--- config.mk ---
export PLATFORM = ihp-sg13g2
export DESIGN_NAME = vid_timing_patgen
export DESIGN_NICKNAME = d
export VERILOG_FILES = /design/src/rtl/vid_timing_patgen.sv
export SDC_FILE = /design/constraint.sdc
export NUM_CORES = 1
export LEC_CHECK = 0
export ABC_CLOCK_PERIOD_IN_PS = 2090
export BUFFER_PORTS_ARGS = -buffer_cell sg13g2_buf_2
export CAP_MARGIN = 20
export CORE_AREA = 18 18 179 182
export DETAILED_ROUTE_END_ITERATION = 8
export DIE_AREA = 0 0 197 200
export PLACE_DENSITY = 0.65
export SLEW_MARGIN = 10
export SYNTH_ARGS = -nofsm -noshare
export SYNTH_HDL_FRONTEND = slang
export SYNTH_SLANG_ARGS = --single-unit
--- constraint.sdc ---
create_clock -name clk_i -period 2.09 [get_ports clk_i]
set_clock_uncertainty 0.15 [all_clocks]
set_input_delay 0.209 -clock clk_i [delete_from_list [all_inputs] [get_ports clk_i]]
set_output_delay 0.209 -clock clk_i [all_outputs]
set_load 0.01 [all_outputs]
--- src/rtl/vid_timing_patgen.sv ---
// Video raster timing (DE/HS/VS) and test-pattern generator, YCbCr 4:2:2 luma patterns.
// Latency 2 cycles from counters to outputs; no backpressure, free-running at the pixel rate.
module vid_timing_patgen #(
    parameter int H_ACTIVE = 1920,
    parameter int H_FP     = 88,
    parameter int H_SYNC   = 44,
    parameter int H_BP     = 148,
    parameter int V_ACTIVE = 1080,
    parameter int V_FP     = 4,
    parameter int V_SYNC   = 5,
    parameter int V_BP     = 36,
    parameter int CNT_W    = 12,
    parameter int BOX_SIZE = 128,
    parameter bit HS_POL   = 1'b1,
    parameter bit VS_POL   = 1'b1,
    parameter int FCNT_W   = 16
) (
    input  logic              clk_i,
    input  logic              rstn_i,
    input  logic              en_i,
    input  logic [3:0]        mode_i,
    input  logic [CNT_W-1:0]  box_x_i,
    input  logic [CNT_W-1:0]  box_y_i,
    input  logic [7:0]        solid_y_i,
    output logic              running_o,
    output logic [FCNT_W-1:0] frame_cnt_o,
    output logic              de_o,
    output logic              hs_o,
    output logic              vs_o,
    output logic [15:0]       data_o,
    output logic              sof_o
);

    localparam int H_TOTAL = H_ACTIVE + H_FP + H_SYNC + H_BP;
    localparam int V_TOTAL = V_ACTIVE + V_FP + V_SYNC + V_BP;
    localparam logic [CNT_W-1:0] H_LAST = CNT_W'(H_TOTAL - 1);
    localparam logic [CNT_W-1:0] V_LAST = CNT_W'(V_TOTAL - 1);
    localparam logic [CNT_W-1:0] HS_BEG = CNT_W'(H_ACTIVE + H_FP);
    localparam logic [CNT_W-1:0] HS_END = CNT_W'(H_ACTIVE + H_FP + H_SYNC);
    localparam logic [CNT_W-1:0] VS_BEG = CNT_W'(V_ACTIVE + V_FP);
    localparam logic [CNT_W-1:0] VS_END = CNT_W'(V_ACTIVE + V_FP + V_SYNC);
    localparam logic [CNT_W-1:0] H_ACT  = CNT_W'(H_ACTIVE);
    localparam logic [CNT_W-1:0] V_ACT  = CNT_W'(V_ACTIVE);
    localparam logic [CNT_W:0]   BOX_W  = (CNT_W+1)'(BOX_SIZE);

    typedef enum logic {ST_IDLE, ST_RUN} state_t;

    state_t             state_q, state_d;
    logic [CNT_W-1:0]   hcnt_q, hcnt_d;
    logic [CNT_W-1:0]   vcnt_q, vcnt_d;
    logic [FCNT_W-1:0]  frame_cnt_q, frame_cnt_d;
    logic               frame_start;

    logic [3:0]         mode_q;
    logic [CNT_W-1:0]   box_x_q, box_y_q;
    logic [7:0]         solid_y_q;

    logic               s1_de_q, s1_hs_q, s1_vs_q, s1_sof_q;
    logic [15:0]        s1_dat_q;
    logic               s1_de_d, s1_hs_d, s1_vs_d, s1_sof_d;
    logic [15:0]        s1_dat_d;

    logic               de_q, hs_q, vs_q, sof_q;
    logic [15:0]        dat_q;

    // Counters and run control
    always_comb begin
        state_d     = state_q;
        hcnt_d      = hcnt_q;
        vcnt_d      = vcnt_q;
        frame_cnt_d = frame_cnt_q;
        frame_start = 1'b0;
        case (state_q)
            ST_IDLE: begin
                hcnt_d = '0;
                vcnt_d = '0;
                if (en_i) begin
                    state_d     = ST_RUN;
                    frame_start = 1'b1;
                end
            end
            default: begin
                if (hcnt_q == H_LAST) begin
                    hcnt_d = '0;
                    vcnt_d = (vcnt_q == V_LAST) ? '0 : vcnt_q + 1'b1;
                end else begin
                    hcnt_d = hcnt_q + 1'b1;
                end
                if (hcnt_q == H_LAST && vcnt_q == V_LAST) begin
                    frame_cnt_d = frame_cnt_q + 1'b1;
                    if (en_i) begin
                        frame_start = 1'b1;
                    end else begin
                        state_d = ST_IDLE;
                    end
                end
            end
        endcase
    end

    always_ff @(posedge clk_i or negedge rstn_i) begin
        if (!rstn_i) begin
            state_q     <= ST_IDLE;
            hcnt_q      <= '0;
            vcnt_q      <= '0;
            frame_cnt_q <= '0;
        end else begin
            state_q     <= state_d;
            hcnt_q      <= hcnt_d;
            vcnt_q      <= vcnt_d;
            frame_cnt_q <= frame_cnt_d;
        end
    end

    // Shadows load on the edge that enters (0,0), so pixel (0,0) already sees the new settings.
    always_ff @(posedge clk_i or negedge rstn_i) begin
        if (!rstn_i) begin
            mode_q    <= '0;
            box_x_q   <= '0;
            box_y_q   <= '0;
            solid_y_q <= '0;
        end else if (frame_start) begin
            mode_q    <= mode_i;
            box_x_q   <= box_x_i;
            box_y_q   <= box_y_i;
            solid_y_q <= solid_y_i;
        end
    end

    // Decode and pattern stage; box end computed one bit wider so a box near the edge never wraps.
    logic       act, hs_act, vs_act, in_box;
    logic [2:0] bar;
    logic [7:0] luma;
    logic [CNT_W:0] box_x_end, box_y_end;

    always_comb begin
        act       = (hcnt_q < H_ACT) && (vcnt_q < V_ACT);
        hs_act    = (hcnt_q >= HS_BEG) && (hcnt_q < HS_END);
        vs_act    = (vcnt_q >= VS_BEG) && (vcnt_q < VS_END);
        box_x_end = {1'b0, box_x_q} + BOX_W;
        box_y_end = {1'b0, box_y_q} + BOX_W;
        in_box    = (hcnt_q >= box_x_q) && ({1'b0, hcnt_q} < box_x_end) &&
                    (vcnt_q >= box_y_q) && ({1'b0, vcnt_q} < box_y_end);

        bar = 3'd0;
        for (int k = 1; k < 8; k++) begin
            if (32'(hcnt_q) >= (k * H_ACTIVE + 7) / 8) begin
                bar = 3'(k);
            end
        end

        luma = 8'd16;
        case (mode_q)
            4'd0:  luma = hcnt_q[7:0];
            4'd1:  luma = vcnt_q[7:0];
            4'd2:  luma = hcnt_q[8:1];
            4'd3:  luma = vcnt_q[8:1];
            4'd4:  luma = hcnt_q[9:2];
            4'd5:  luma = vcnt_q[9:2];
            4'd6:  luma = hcnt_q[10:3];
            4'd7:  luma = vcnt_q[10:3];
            4'd8:  luma = in_box ? vcnt_q[7:0] : hcnt_q[7:0];
            4'd9:  luma = in_box ? frame_cnt_q[7:0] : hcnt_q[7:0];
            4'd10: begin
                case (bar)
                    3'd0:    luma = 8'd235;
                    3'd1:    luma = 8'd210;
                    3'd2:    luma = 8'd170;
                    3'd3:    luma = 8'd145;
                    3'd4:    luma = 8'd106;
                    3'd5:    luma = 8'd81;
                    3'd6:    luma = 8'd41;
                    default: luma = 8'd16;
                endcase
            end
            4'd11: luma = solid_y_q;
            4'd12: luma = (hcnt_q[5] ^ vcnt_q[5]) ? 8'd235 : 8'd16;
            default: luma = 8'd16;
        endcase

        s1_de_d  = 1'b0;
        s1_hs_d  = !HS_POL;
        s1_vs_d  = !VS_POL;
        s1_sof_d = 1'b0;
        s1_dat_d = 16'h0000;
        if (state_q == ST_RUN) begin
            s1_de_d  = act;
            s1_hs_d  = hs_act ? HS_POL : !HS_POL;
            s1_vs_d  = vs_act ? VS_POL : !VS_POL;
            s1_sof_d = (hcnt_q == '0) && (vcnt_q == '0);
            s1_dat_d = act ? {8'h80, luma} : 16'h8010;
        end
    end

    always_ff @(posedge clk_i or negedge rstn_i) begin
        if (!rstn_i) begin
            s1_de_q  <= 1'b0;
            s1_hs_q  <= !HS_POL;
            s1_vs_q  <= !VS_POL;
            s1_sof_q <= 1'b0;
            s1_dat_q <= 16'h0000;
        end else begin
            s1_de_q  <= s1_de_d;
            s1_hs_q  <= s1_hs_d;
            s1_vs_q  <= s1_vs_d;
            s1_sof_q <= s1_sof_d;
            s1_dat_q <= s1_dat_d;
        end
    end

    // Output register stage, kept free of logic so it packs into the IOBs.
    always_ff @(posedge clk_i or negedge rstn_i) begin
        if (!rstn_i) begin
            de_q  <= 1'b0;
            hs_q  <= !HS_POL;
            vs_q  <= !VS_POL;
            sof_q <= 1'b0;
            dat_q <= 16'h0000;
        end else begin
            de_q  <= s1_de_q;
            hs_q  <= s1_hs_q;
            vs_q  <= s1_vs_q;
            sof_q <= s1_sof_q;
            dat_q <= s1_dat_q;
        end
    end

    assign running_o   = (state_q == ST_RUN);
    assign frame_cnt_o = frame_cnt_q;
    assign de_o        = de_q;
    assign hs_o        = hs_q;
    assign vs_o        = vs_q;
    assign sof_o       = sof_q;
    assign data_o      = dat_q;

endmodule

# After elaboration in Yosys (flattened, before gate mapping)
# Cells that the tools add are included.
# Widths: inputs -> output; s select.
dict set report classes {
  n_reduce_logical 13
  n_eq_ne 21
  addsub 5
  n_lt_le_gt_ge 17
  n_mux 30
  n_bitwise 1
}
# operator n
set op_table {}
lappend op_table {{$pmux 8 s13} 1}
lappend op_table {{$ge 12x11->1 const B} 5}
lappend op_table {{$mux 12} 5}
lappend op_table {{$pmux 8 s7} 1}
lappend op_table {{$lt 12x11->1 const B} 3}
lappend op_table {{$mux 8} 4}
lappend op_table {{$add 12x8->13 const B} 2}
lappend op_table {{$lt 12x13->1} 2}
lappend op_table {{$add 12x1->12 const B} 2}
lappend op_table {{$ge 12x10->1 const B} 2}
lappend op_table {{$ge 12x12->1} 2}
lappend op_table {{$logic_not 12->1} 2}
lappend op_table {{$eq 4x4->1 const B} 5}
lappend op_table {{$mux 3} 6}
lappend op_table {{$add 16x1->16 const B} 1}
lappend op_table {{$eq 4x3->1 const B} 4}
lappend op_table {{$mux 16} 1}
lappend op_table {{$eq 12x11->1 const B} 1}
lappend op_table {{$eq 12x12->1 const B} 1}
lappend op_table {{$ge 12x8->1 const B} 1}
lappend op_table {{$ge 12x9->1 const B} 1}
lappend op_table {{$lt 12x12->1 const B} 1}
lappend op_table {{$mux 1} 12}
lappend op_table {{$eq 3x3->1 const B} 3}
lappend op_table {{10 further kinds} 19}
dict set report totals {
  output_inout_bits 37
  input_bits 39
  word_cells 105
  reg_bits 117
}

# Logic depth before layout (Yosys ltp)
# Gate-level depths: netlist (run 1).
dict set report logic_depth {
  depth_word 13
  depth_mapped 12
}

# Worst setup path before layout (run 1)
# Ideal clock, no wire load.
dict set report synth_path {
  kind {register to register}
  start {reg hcnt_q[0]}
  end {reg frame_cnt_q[15], in the netlist frame_cnt_o[15]}
  arrival_ps 1706
  n_path_buf 2
  t_required_ps 1817
  stages_incl_launch_ff 12
  path_slack_ps 111
  path_cell_list {dfrbpq_1 buf_8 and3_1 buf_2 and4_1 nand4_1 nor4_2 and4_2 and3_2 and3_2 nand3_1 xnor2_1}
}
dict set report synth_between {
  elab_chain_cells 3
}
# element line
set synth_lines {}
lappend synth_lines {{start, declared} 49} ;# logic [CNT_W-1:0] hcnt_q, hcnt_d;
lappend synth_lines {{start signal, assigned} 109} ;# hcnt_q <= hcnt_d;
lappend synth_lines {{$eq 12x12->1} 89} ;# if (hcnt_q == H_LAST && vcnt_q == V_LAST) begin
lappend synth_lines {{$logic_and 1x1->1} 89}
lappend synth_lines {{$reduce_and 2->1 (no line)} --}
lappend synth_lines {{end signal, assigned} 111} ;# frame_cnt_q <= frame_cnt_d;
lappend synth_lines {{end, declared} 51} ;# logic [FCNT_W-1:0] frame_cnt_q, frame_cnt_d;
# No other way between the ends.
# A chain may end at the register's enable or synchronous reset.

# Worst setup path after layout (run 1)
dict set report layout_path {
  start {reg vcnt_q[10]}
  end {reg frame_cnt_q[15], in the netlist frame_cnt_o[15]}
}
dict set report layout_between {
  elab_chain_cells 3
}
# element line
set layout_lines {}
lappend layout_lines {{start, declared} 50} ;# logic [CNT_W-1:0] vcnt_q, vcnt_d;
lappend layout_lines {{start signal, assigned} 110} ;# vcnt_q <= vcnt_d;
lappend layout_lines {{$eq 12x11->1} 89}
lappend layout_lines {{$logic_and 1x1->1} 89}
lappend layout_lines {{$reduce_and 2->1 (no line)} --}
# No other way between the ends.

==> results.sh, run 1 <==
export IMPL_run_status="finished, violations left"
export IMPL_failed_checks="max-fanout violations"
export IMPL_mean_post_synth_cell_area_um2=15.1
export IMPL_synth_top_cell_by_area="dfrbpq_1"
export IMPL_synth_warning_count=1
export IMPL_wire_per_inst_um=27.6
export IMPL_synth_top_cells_by_count="dfrbpq_1 (103), nand2_1 (84), o21ai_1 (69), a21oi_1 (65)"
export IMPL_crit_path_top_delay_cell="dfrbpq_1"
export IMPL_achievable_frequency_mhz=495
export IMPL_combinational_family_with_the_most_area_after_synthesis="simple AND/OR/NAND/NOR gates"
export IMPL_area_fraction_in_and_or_nand_and_nor_cells_after_synthesis=0.236
export IMPL_r2r_setup_slack_ps=70
export IMPL_synth_flop_cell="dfrbpq_1"
export IMPL_final_net_count=958
export IMPL_worstMarginPinSlew_ps=292
export IMPL_floorplan_initialDensity=0.438
export IMPL_antenna_cells_inserted=0
export IMPL_power_per_cell_area_nw_per_um2=324
export IMPL_hold_end="data_o[7]$_DFF_PN0_"
export IMPL_detailed_router_iteration_count_before_antenna_repair=5
export IMPL_timing_final_crit_share=0.967
export IMPL_syn_inst_count=755
export IMPL_insertion_delay_ps=310
export IMPL_synth_compound_area_share=0.144
export IMPL_coreArea_um2=26100
export IMPL_crit_start="vcnt_q[10]$_DFFE_PN0P_"
export IMPL_num_clock_sinks=103
export IMPL_globalRouteOverflowTotal=0
export IMPL_power_ir_vdd_worst_uv=8560
export IMPL_grt_antenna_before_repair=0
export IMPL_setup_worst_path_class="flip-flop to flip-flop"
export IMPL_dpl_cell_area_um2=12200
export IMPL_report_final_hold_viol_count=0
export IMPL_timing_hold_worst_class="flip-flop to flip-flop"
export IMPL_arrival_ps=2060
export IMPL_yosysMostFrequentCell="dfrbpq_1"
export IMPL_fillCellCount=1486
export IMPL_tritoncts="done"
export IMPL_hold_path_depth=0
export IMPL_synth_seq_cells=103
export IMPL_cts_clk_slew_worst_paths_ps=30
export IMPL_critical_path_cell_chain="nand4_1 -> nor2_2 -> nand4_1 -> buf_4 -> nor4_2 -> and4_2 -> and3_2 -> and3_2 -> nand3_1 -> xnor2_1"
export IMPL_regToRegStartpoint="vcnt_q[10]$_DFFE_PN0P_"
export IMPL_crit_family="simple AND/OR/NAND/NOR gates"
export IMPL_min_from="s1_dat_q[7]$_DFF_PN0_"
export IMPL_rr_endpoint="frame_cnt_o[15]$_DFFE_PN0P_"
export IMPL_crit_fanout=7
export IMPL_per_cell_via_count_in_the_routed_design=6.48
export IMPL_finalSetupViolations=0
export IMPL_tap_cells=0
export IMPL_timing_max_cap_violations=0
export IMPL_yosys_mux_area_fraction=0.0593
export IMPL_cts_max_level=4
export IMPL_synth_largest_type_area_fraction=0.442
export IMPL_ant_nets=0
export IMPL_maxSlewViolCount=0
export IMPL_cts_inserted_buffers=17
export IMPL_routability_cong=0.530
export IMPL_grt_first_pass_wirelength_mm=38.9
export IMPL_fin_setup_tns_ps=0
export IMPL_io_pins=76
export IMPL_synthesized_area_fraction_occupied_by_xor_and_xnor_cells=0.0496
export IMPL_die_h_um=200
export IMPL_worst_path_buf_inv=1
export IMPL_clock_tree_root_cell="buf_8"
export IMPL_seq_area_frac_synth=0.442
export IMPL_ff2ff_path_depth=10
export IMPL_chipWidth_um=197
export IMPL_critical_path_max_stage_delay_ps=270
export IMPL_critPathRequiredTime_ps=2130
export IMPL_synth_area_um2=11400
export IMPL_global_route_usage_total=0.0864
export IMPL_fp_dieArea_um2=39400
export IMPL_max_clock_path_buffers=2
export IMPL_rows=43
export IMPL_layout_area_overhead_vs_synth_pct=20.7
export IMPL_cp_start_kind="flip-flop"
export IMPL_fanout_violations=1
export IMPL_drt_drc_violations_left=0
export IMPL_hpwlAfterDp_mm=19.8
export IMPL_place_port_buffers=68
export IMPL_yosys_cell_types_count=34
export IMPL_p_leak_nw=847
export IMPL_final_min_clock_period_ps=2020
export IMPL_yosys_top_cells_area="dfrbpq_1 (44%), o21ai_1 (5.5%), nand2_1 (5.3%), a21oi_1 (5.2%), mux2_1 (4.9%)"
export IMPL_num_vias=5999
export IMPL_critical_path_endpoint_type="flip-flop"
export IMPL_final_layout_size_suffix_gt1_frac=0.124
export IMPL_first_global_vias=5912
export IMPL_detail_route_wirelength_mm=25.5
export IMPL_finish_instance_area_um2=13800
export IMPL_dr_first_iter_drc_count=488
export IMPL_pin_count_of_the_biggest_net_entering_global_routing=17
export IMPL_maxSlewHeadroom=0.883
[sequential cells by signal (all words and copies together), names as in the netlist]
name	count
running_o	1
de_o	1
sof_o	1
frame_cnt_o	16
mode_q	4
s1_sof_q	1
s1_de_q	1
hs_o	1
s1_dat_q	9
s1_hs_q	1
box_y_q	12
vs_o	1
vcnt_q	12
hcnt_q	12
box_x_q	12
solid_y_q	8
s1_vs_q	1
data_o	9
[report_power, final]
part           switching (mW)  total, mW  internal, mW
Clock                   0.594       1.76          1.16
Combinational          0.0414      0.101        0.0598
Sequential                  0       2.61          2.61
Total                   0.635       4.47          3.83
[cell usage in the layout, fill, tap and decap left out, types with 8 or more instances in the layout]
cell	n
a21oi_1	64
a221oi_1	16
a22oi_1	12
and2_1	15
and4_1	10
buf_1	90
buf_16	16
buf_2	79
dfrbpq_1	102
dlygate4sd3_1	37
inv_1	45
mux2_1	31
nand2_1	84
nand2b_1	24
nand3_1	14
nand4_1	14
nor2_1	62
nor2b_1	18
nor3_1	24
o21ai_1	69
or2_1	8
xnor2_1	26
xor2_1	13
[routing by layer]
layer	wire length, um	vias to the layer above	global-route usage
Metal4	1600	11	0.00655
Metal5	74	-	0
Metal2	12900	2730	0.217
Metal1	-	3000	-
Metal3	11000	258	0.133
[cell families after synthesis]
family          after synthesis
other cells                   1
flops                       103
compound gates              167
simple gates                303
buf+inv                     108
mux                          34
xor+xnor                     39
[repair_timing]
item                                    CTS  global route
pin swaps                                 1            13
resized for setup                         0            12
hold buffers                             37             0
endpoints found under the setup margin    8            11
setup buffers                             1             5
endpoints found under the hold margin    37             0
[per-stage QoR]
stage	hold slack (ps)	cells	total power, mW	setup WS, ps	utilization
4_1_cts	42.6	921	4.50	9.46	0.525
6_report	40.1	926	4.47	69.3	0.529
3_5_place_dp	34.2	857	2.69	-85.9	0.470
3_3_place_gp	34.3	857	2.69	-51.3	0.470
2_1_floorplan	33.6	761	2.64	111	-
5_1_grt	28.4	926	4.60	-24.7	0.529
[worst reg2reg max path: cells and delay by family, from the launching register on]
kind | cells | stage delay, ps
xor+xnor | 1 | 100
flops | 1 | 270
simple gates | 8 | 1270
buf+inv | 1 | 120
[worst max-delay path by stage]
stage,to,slack [ps],depth (start not counted)
final,frame_cnt_o[15]$_DFFE_PN0P_,70,10
after global routing,frame_cnt_o[15]$_DFFE_PN0P_,-20,10
after CTS,frame_cnt_o[15]$_DFFE_PN0P_,9,9
after detailed placement,s1_dat_q[1]$_DFF_PN0_,-90,11
after global placement,s1_dat_q[1]$_DFF_PN0_,-50,11
after floorplan,frame_cnt_o[15]$_DFFE_PN0P_,110,11
[area by class of cell]
cell class	instances	area [um2]	share of cell area
Timing Repair Buffer	211	2070	0.151
Multi-Input combinational cell	543	5610	0.407
Tie cell	7	50.8	0.00369
Clock inverter	9	49.0	0.00356
Inverter	36	196	0.0142
Clock buffer	17	749	0.0544
Sequential cell	103	5050	0.366
No activity file was read; power rests on OpenSTA's default activity.
==> inputs of run 2 (changes only) <==
- ABC_AREA: default -> 1
- CORE_AREA: 18 18 179 182 -> 18 18 163 166
- CTS_CLUSTER_SIZE: default -> 4
- DIE_AREA: 0 0 197 200 -> 0 0 181 184
- PLACE_DENSITY: 0.65 -> 0.75
==> results.sh, run 2 <==
export IMPL_detail_route_wirelength_mm=24.3
export IMPL_chipWidth_um=181
export IMPL_ff2ff_path_depth=20
export IMPL_clock_tree_root_cell="buf_8"
export IMPL_pin_count_of_the_biggest_net_entering_global_routing=17
export IMPL_per_cell_via_count_in_the_routed_design=6.27
export IMPL_worstMarginPinSlew_ps=357
export IMPL_p_leak_nw=559
export IMPL_power_report_internal_total_mw=3.80
export IMPL_grt_first_pass_wirelength_mm=37.7
export IMPL_layout_area_overhead_vs_synth_pct=21.2
export IMPL_crit_path_top_delay_cell="dfrbpq_1"
export IMPL_routed_wl_metal3_mm=11.0
export IMPL_placed_cells_incl_taps=888
export IMPL_io_pins=76
export IMPL_synth_top_cells_by_count="nand2_1 (144), nor2_1 (121), dfrbpq_1 (103), inv_1 (86), a21oi_1 (55)"
export IMPL_power_share_sequential=0.580
export IMPL_combinationalPowerShare=0.023
export IMPL_grt_util_metal4=0.00862
export IMPL_rr_endpoint="frame_cnt_o[15]$_DFFE_PN0P_"
export IMPL_global_route_usage_total=0.0978
export IMPL_fanout_violations=1
export IMPL_cts_max_level=4
export IMPL_routed_wl_metal4_mm=2.01
export IMPL_critical_path_max_stage_delay_ps=210
export IMPL_critical_path_cell_chain="nor2_2 -> nand2_2 -> inv_2 -> nand3_1 -> nor2b_2 -> inv_2 -> nor2_2 -> nand2_2 -> nor2_2 -> nand2_2 -> nor2b_2 -> nand2_2 -> nor2_2 -> nand2_2 -> nor3_2 -> nand2_2 -> nor2b_2 -> nand2_2 -> nand2_1 -> nand2_1"
export IMPL_regToRegStartpoint="hcnt_q[8]$_DFF_PN0_"
export IMPL_dr_first_iter_drc_count=533
export IMPL_timing_final_crit_share=0.962
export IMPL_critical_path_most_common_cell="nand2_2"
export IMPL_hold_worst_slack_ps=33.6
export IMPL_fillCellCount=1027
export IMPL_ant_nets=0
export IMPL_power_ir_vdd_worst_uv=8980
export IMPL_report_final_hold_viol_count=0
export IMPL_num_vias=6036
export IMPL_failed_checks="max-fanout violations"
export IMPL_final_instance_count_excl_fill=963
export IMPL_fp_dieArea_um2=33300
export IMPL_achievable_frequency_mhz=498
export IMPL_maxSlewHeadroom=0.858
export IMPL_synth_seq_cells=103
export IMPL_timing_hold_worst_class="primary input to asynchronous set/reset pin"
export IMPL_cts_inserted_buffers=17
export IMPL_grt_antenna_before_repair=0
export IMPL_power_mw=4.44
export IMPL_netSwitchingPower_uw=645
export IMPL_multi_input_area_um2=4990
export IMPL_tap_cells=0
export IMPL_globalRouteOverflowTotal=0
export IMPL_final_min_clock_period_ps=2010
export IMPL_floorplan_initialDensity=0.529
export IMPL_regArea_um2=5060
export IMPL_tritoncts="done"
export IMPL_gr_max_usage_layer="Metal2"
export IMPL_r2r_setup_slack_ps=80
export IMPL_syn_inst_count=787
export IMPL_finalSetupViolations=0
export IMPL_yosysMostFrequentCell="nand2_1"
export IMPL_setup_worst_path_class="flip-flop to flip-flop"
export IMPL_yosys_top_cells_area="dfrbpq_1 (46%), nand2_1 (9.5%), nor2_1 (8.0%), a21oi_1 (4.5%), inv_1 (4.3%)"
export IMPL_critPathRequiredTime_ps=2130
export IMPL_crit_fanout=5
export IMPL_final_net_count=995
export IMPL_hpwlAfterDp_mm=18.7
export IMPL_clock_power_share=0.397
export IMPL_detailed_router_iteration_count_before_antenna_repair=5
export IMPL_seq_area_frac_synth=0.460
export IMPL_cp_start_kind="flip-flop"
export IMPL_wire_per_inst_um=25.2
export IMPL_coreArea_um2=20800
export IMPL_drt_drc_violations_left=0
export IMPL_rows=38
export IMPL_synth_flop_cell="dfrbpq_1"
export IMPL_antenna_cells_inserted=0
export IMPL_synth_warning_count=1
export IMPL_number_of_flip_flops_under_the_largest_register_name=16
export IMPL_drt_metal2_wl_mm=11.2
export IMPL_metal3_capacity_usage_during_global_routing=0.153
export IMPL_power_per_cell_area_nw_per_um2=334
export IMPL_routability_cong=0.562
export IMPL_layout_common_cells="nand2_1 (141), nor2_1 (119), dfrbpq_1 (96)"
export IMPL_synth_area_um2=11000
export IMPL_run_status="finished, violations left"
export IMPL_place_port_buffers=68
export IMPL_synth_largest_type_area_fraction=0.460
export IMPL_maxSlewViolCount=0
export IMPL_rsz_0062_raised_after_global_routing="yes"
export IMPL_first_global_vias=5757
export IMPL_cts_clk_slew_worst_paths_ps=30
export IMPL_die_h_um=184
export IMPL_global_route_usage_metal2=0.242
export IMPL_final_layout_size_suffix_gt1_frac=0.147
export IMPL_leading_cell_type_in_the_layout_fill_and_taps_excluded="nand2_1"
export IMPL_yosys_cell_types_count=33
export IMPL_mean_post_synth_cell_area_um2=14.0
export IMPL_insertion_delay_ps=310
export IMPL_max_clock_path_buffers=2
export IMPL_critical_path_endpoint_type="flip-flop"
export IMPL_sw_frac_of_total=0.145
export IMPL_synth_top_cell_by_area="dfrbpq_1"
export IMPL_num_clock_sinks=103
export IMPL_arrival_ps=2050
export IMPL_timing_max_cap_violations=0
## run 2: changes by cell type in the layout (fill, tap and decap cells not counted), moves of 18 or more
cell / before / now
buf_1: 90 / 66
inv_1: 45 / 95
mux2_1: 31 / 13
nand2_1: 84 / 141
nand2b_1: 24 / 6
nor2_1: 62 / 119
o21ai_1: 69 / 32
## run 2: what timing repair did
item / CTS / global route
hold buffers: 37 / 0
resized for setup: 0 / 14
endpoints found under the hold margin: 37 / 0
setup endpoints to repair: 0 / 19
setup buffers: 0 / 12
## run 2: worst max-delay path by stage
stage	from	endpoint	depth (start not counted)	slack, ps
after CTS	hcnt_q[0]$_DFF_PN0_	frame_cnt_o[15]$_DFFE_PN0P_	20	7
after detailed placement	hcnt_q[0]$_DFF_PN0_	frame_cnt_o[15]$_DFFE_PN0P_	20	30
after global routing	hcnt_q[1]$_DFF_PN0_	frame_cnt_o[15]$_DFFE_PN0P_	19	-80
after global placement	hcnt_q[0]$_DFF_PN0_	frame_cnt_o[15]$_DFFE_PN0P_	20	120
after floorplan	hcnt_q[9]$_DFF_PN0_	frame_cnt_o[15]$_DFFE_PN0P_	21	260
final	hcnt_q[8]$_DFF_PN0_	frame_cnt_o[15]$_DFFE_PN0P_	20	80
## run 2: through the flow
stage | TNS, ps | util | instance area (um2) | setup slack [ps]
after floorplan | 0 | - | 11000 | 256
after global placement | 0 | 0.568 | 11800 | 116
after detailed placement | 0 | 0.568 | 11800 | 32.5
after CTS | 0 | 0.635 | 13200 | 7.25
after global routing | -145 | 0.641 | 13300 | -76.5
final | 0 | 0.641 | 13300 | 80.3
## run 2: power groups by stage
stage               combinational [mW]  clock [mW]  sequential [mW]
floorplan                      0.00533           0             2.60
global placement                0.0588           0             2.60
detailed placement              0.0604           0             2.60
CTS                              0.102        1.78             2.57
global route                     0.111        1.86             2.57
finish                           0.103        1.76             2.58
## run 2: cell type report
cell class                 instances  share of cell area
sequential                       103               0.380
multi-input combinational        549               0.375
timing repair buffer             185               0.141
clock buffer                      17              0.0563
inverter                          93              0.0395
tie                                7             0.00382
clock inverter                     9             0.00368
## run 2: critical path, delay by kind of cell, from the launching register on
kind	cells	cell delay, ps
and+or+nand+nor	18	1450
buffers and inverters	2	90
DFF	1	210
## run 2: routing by layer
layer,part of all wire,up-vias
Metal2,0.46,2689
Metal4,0.083,16
Metal1,-,2981
Metal3,0.45,350
Metal5,0.0035,-
## run 2: logic make-up (layout without fill, tap and decap cells)
family | after synthesis | after routing | share of synthesized area
buffers and inverters | 134 | 304 | 0.0871
and+or+nand+nor | 398 | 398 | 0.297
other | 1 | 7 | 0.000661
xor gates and xnor gates | 20 | 20 | 0.0264
AOI/OAI and AO/OA | 118 | 118 | 0.107
DFF | 103 | 103 | 0.460
muxes | 13 | 13 | 0.0215
==> inputs of run 3 (changes only) <==
- CORE_AREA: 18 18 163 166 -> 20 20 165 168
- DIE_AREA: 0 0 181 184 -> 0 0 185 188
==> results.sh, run 3 (synthesized netlist as in run 2, its figures left out) <==
export IMPL_rows=38
export IMPL_failed_checks="max-fanout violations"
export IMPL_hpwlAfterDp_mm=18.7
export IMPL_fanout_violations=1
export IMPL_cts_inserted_buffers=17
export IMPL_grt_antenna_before_repair=0
export IMPL_globalRouteOverflowTotal=0
export IMPL_drt_drc_violations_left=0
export IMPL_clock_power_share=0.394
export IMPL_pin_count_of_the_biggest_net_entering_global_routing=17
export IMPL_num_clock_sinks=103
export IMPL_number_of_flip_flops_under_the_largest_register_name=16
export IMPL_timing_hold_worst_class="flip-flop to flip-flop"
export IMPL_worstMarginPinSlew_ps=385
export IMPL_final_min_clock_period_ps=2010
export IMPL_wire_per_inst_um=25.2
export IMPL_critical_path_cell_chain="inv_2 -> nor3_2 -> nand4_1 -> nor4_2 -> nand2_2 -> nor2_2 -> nand2_2 -> nor2b_2 -> nand2_2 -> nor2_2 -> nand2_2 -> nor3_2 -> nand2_2 -> nor2b_2 -> nand2_2 -> nand2_2 -> nand2_1"
export IMPL_fp_dieArea_um2=34800
export IMPL_cts_max_level=4
export IMPL_floorplan_initialDensity=0.529
export IMPL_report_final_hold_viol_count=0
export IMPL_ant_nets=0
export IMPL_power_report_internal_total_mw=3.79
export IMPL_finalSetupViolations=0
export IMPL_grt_first_pass_wirelength_mm=37.6
export IMPL_crit_path_top_delay_cell="dfrbpq_1"
export IMPL_global_route_usage_total=0.0932
export IMPL_first_global_vias=5657
export IMPL_routability_cong=0.541
export IMPL_place_port_buffers=68
export IMPL_netSwitchingPower_uw=625
export IMPL_max_clock_path_buffers=2
export IMPL_critPathRequiredTime_ps=2120
export IMPL_final_net_count=994
export IMPL_maxSlewViolCount=0
export IMPL_power_share_sequential=0.583
export IMPL_finish_utilization=0.640
export IMPL_layout_common_cells="nand2_1 (141), nor2_1 (120), dfrbpq_1 (101)"
export IMPL_maxSlewHeadroom=0.847
export IMPL_timing_final_crit_share=0.962
export IMPL_combinationalPowerShare=0.023
export IMPL_fin_ws_ps=80.1
export IMPL_detail_route_wirelength_mm=24.3
export IMPL_achievable_frequency_mhz=498
export IMPL_leading_cell_type_in_the_layout_fill_and_taps_excluded="nand2_1"
export IMPL_cts_clk_slew_worst_paths_ps=30
export IMPL_chipWidth_um=185
export IMPL_critical_path_most_common_cell="nand2_2"
export IMPL_dr_first_iter_drc_count=551
export IMPL_cp_start_kind="flip-flop"
export IMPL_arrival_ps=2040
export IMPL_run_status="finished, violations left"
export IMPL_sw_frac_of_total=0.141
export IMPL_power_per_cell_area_nw_per_um2=333
export IMPL_critical_path_endpoint_type="flip-flop"
export IMPL_insertion_delay_ps=300
export IMPL_clock_tree_root_cell="buf_8"
export IMPL_num_vias=5985
export IMPL_die_h_um=188
export IMPL_worst_path_buf_inv=1
export IMPL_p_leak_nw=556
export IMPL_critical_path_max_stage_delay_ps=200
export IMPL_crit_family="simple AND/OR/NAND/NOR gates"
export IMPL_detailed_router_iteration_count_before_antenna_repair=5
export IMPL_finish_instance_area_um2=13300
export IMPL_fillCellCount=1056
export IMPL_per_cell_via_count_in_the_routed_design=6.22
export IMPL_r2r_setup_slack_ps=80
export IMPL_power_ir_vdd_worst_uv=6570
export IMPL_timing_max_cap_violations=0
export IMPL_rsz_0062_raised_after_global_routing="yes"
export IMPL_antenna_cells_inserted=0
export IMPL_dpl_cell_area_um2=11700
export IMPL_coreArea_um2=20800
export IMPL_final_layout_size_suffix_gt1_frac=0.138
export IMPL_tritoncts="done"
export IMPL_layout_area_overhead_vs_synth_pct=20.9
export IMPL_io_pins=76
export IMPL_dpl_worst_slack_ps=31.5
export IMPL_tap_cells=0
export IMPL_setup_worst_path_class="flip-flop to flip-flop"
export IMPL_crit_fanout=7
[run 3: cell count changes in the layout (fill, tap and decap cells not counted), moves of 4 or more]
cell | before | now
buf_1 | 66 | 70
buf_2 | 77 | 73
dfrbpq_1 | 96 | 101
dfrbpq_2 | 7 | 2
[run 3: cell type report]
| cell class | instances | area, um2 | area share |
|---|---|---|---|
| clock buffers | 17 | 749 | 0.0565 |
| multi-input cells | 549 | 5000 | 0.377 |
| repair buffers | 184 | 1850 | 0.139 |
| tie cells | 7 | 50.8 | 0.00383 |
| clock inverters | 9 | 49.0 | 0.00369 |
| inverters | 93 | 523 | 0.0394 |
| flip-flops and latches | 103 | 5050 | 0.380 |
[run 3: worst paths after layout]
path	startpoint	to	depth (start not counted)
worst max-delay path	vcnt_q[5]$_DFFE_PN0P_	frame_cnt_o[15]$_DFFE_PN0P_	17
worst min-delay path	s1_dat_q[5]$_DFF_PN0_	data_o[5]$_DFF_PN0_	0
worst max register to register	vcnt_q[5]$_DFFE_PN0P_	frame_cnt_o[15]$_DFFE_PN0P_	17
worst min register to register	s1_dat_q[5]$_DFF_PN0_	data_o[5]$_DFF_PN0_	0
max in group asynchronous	rstn_i	box_x_q[0]$_DFFE_PN0P_	4
min in group asynchronous	rstn_i	vs_o$_DFF_PN0_	1
[run 3: power by group through the flow]
stage	registers [mW]	clock network [mW]	logic, mW
after global placement	2.60	0	0.0573
final	2.58	1.74	0.103
after detailed placement	2.60	0	0.0592
after CTS	2.57	1.77	0.101
after global routing	2.57	1.85	0.110
after floorplan	2.60	0	0.00533
[run 3: per-stage QoR]
| step | setup TNS, ps | power [mW] | hold slack (ps) | std cells |
|---|---|---|---|---|
| final | 0 | 4.42 | 38.6 | 962 |
| after global routing | -83.2 | 4.54 | 26.5 | 962 |
| after CTS | 0 | 4.45 | 30.4 | 947 |
| after detailed placement | 0 | 2.66 | 35.6 | 884 |
| after global placement | 0 | 2.66 | 35.2 | 884 |
| after floorplan | 0 | 2.60 | 33.6 | 793 |
[run 3: what timing repair did]
item | in CTS | in global routing
gates resized for setup | 0 | 12
hold endpoints to repair | 37 | 0
setup buffers | 0 | 15
hold buffers | 37 | 0
setup endpoints to repair | 0 | 11
[run 3: worst reg2reg max path, delay by kind of cell, from the launching register on]
family | cells | stage delay (ps)
buffers and inverters | 1 | 90
flip-flops | 1 | 200
AND/OR/NAND/NOR | 16 | 1450
[run 3: per-layer routing]
layer | global-route usage | routed length [um] | vias to the layer above
Metal3 | 0.149 | 11000 | 347
Metal1 | - | - | 2986
Metal4 | 0.00140 | 1880 | 15
Metal2 | 0.230 | 11300 | 2637
Metal5 | 0 | 108 | -
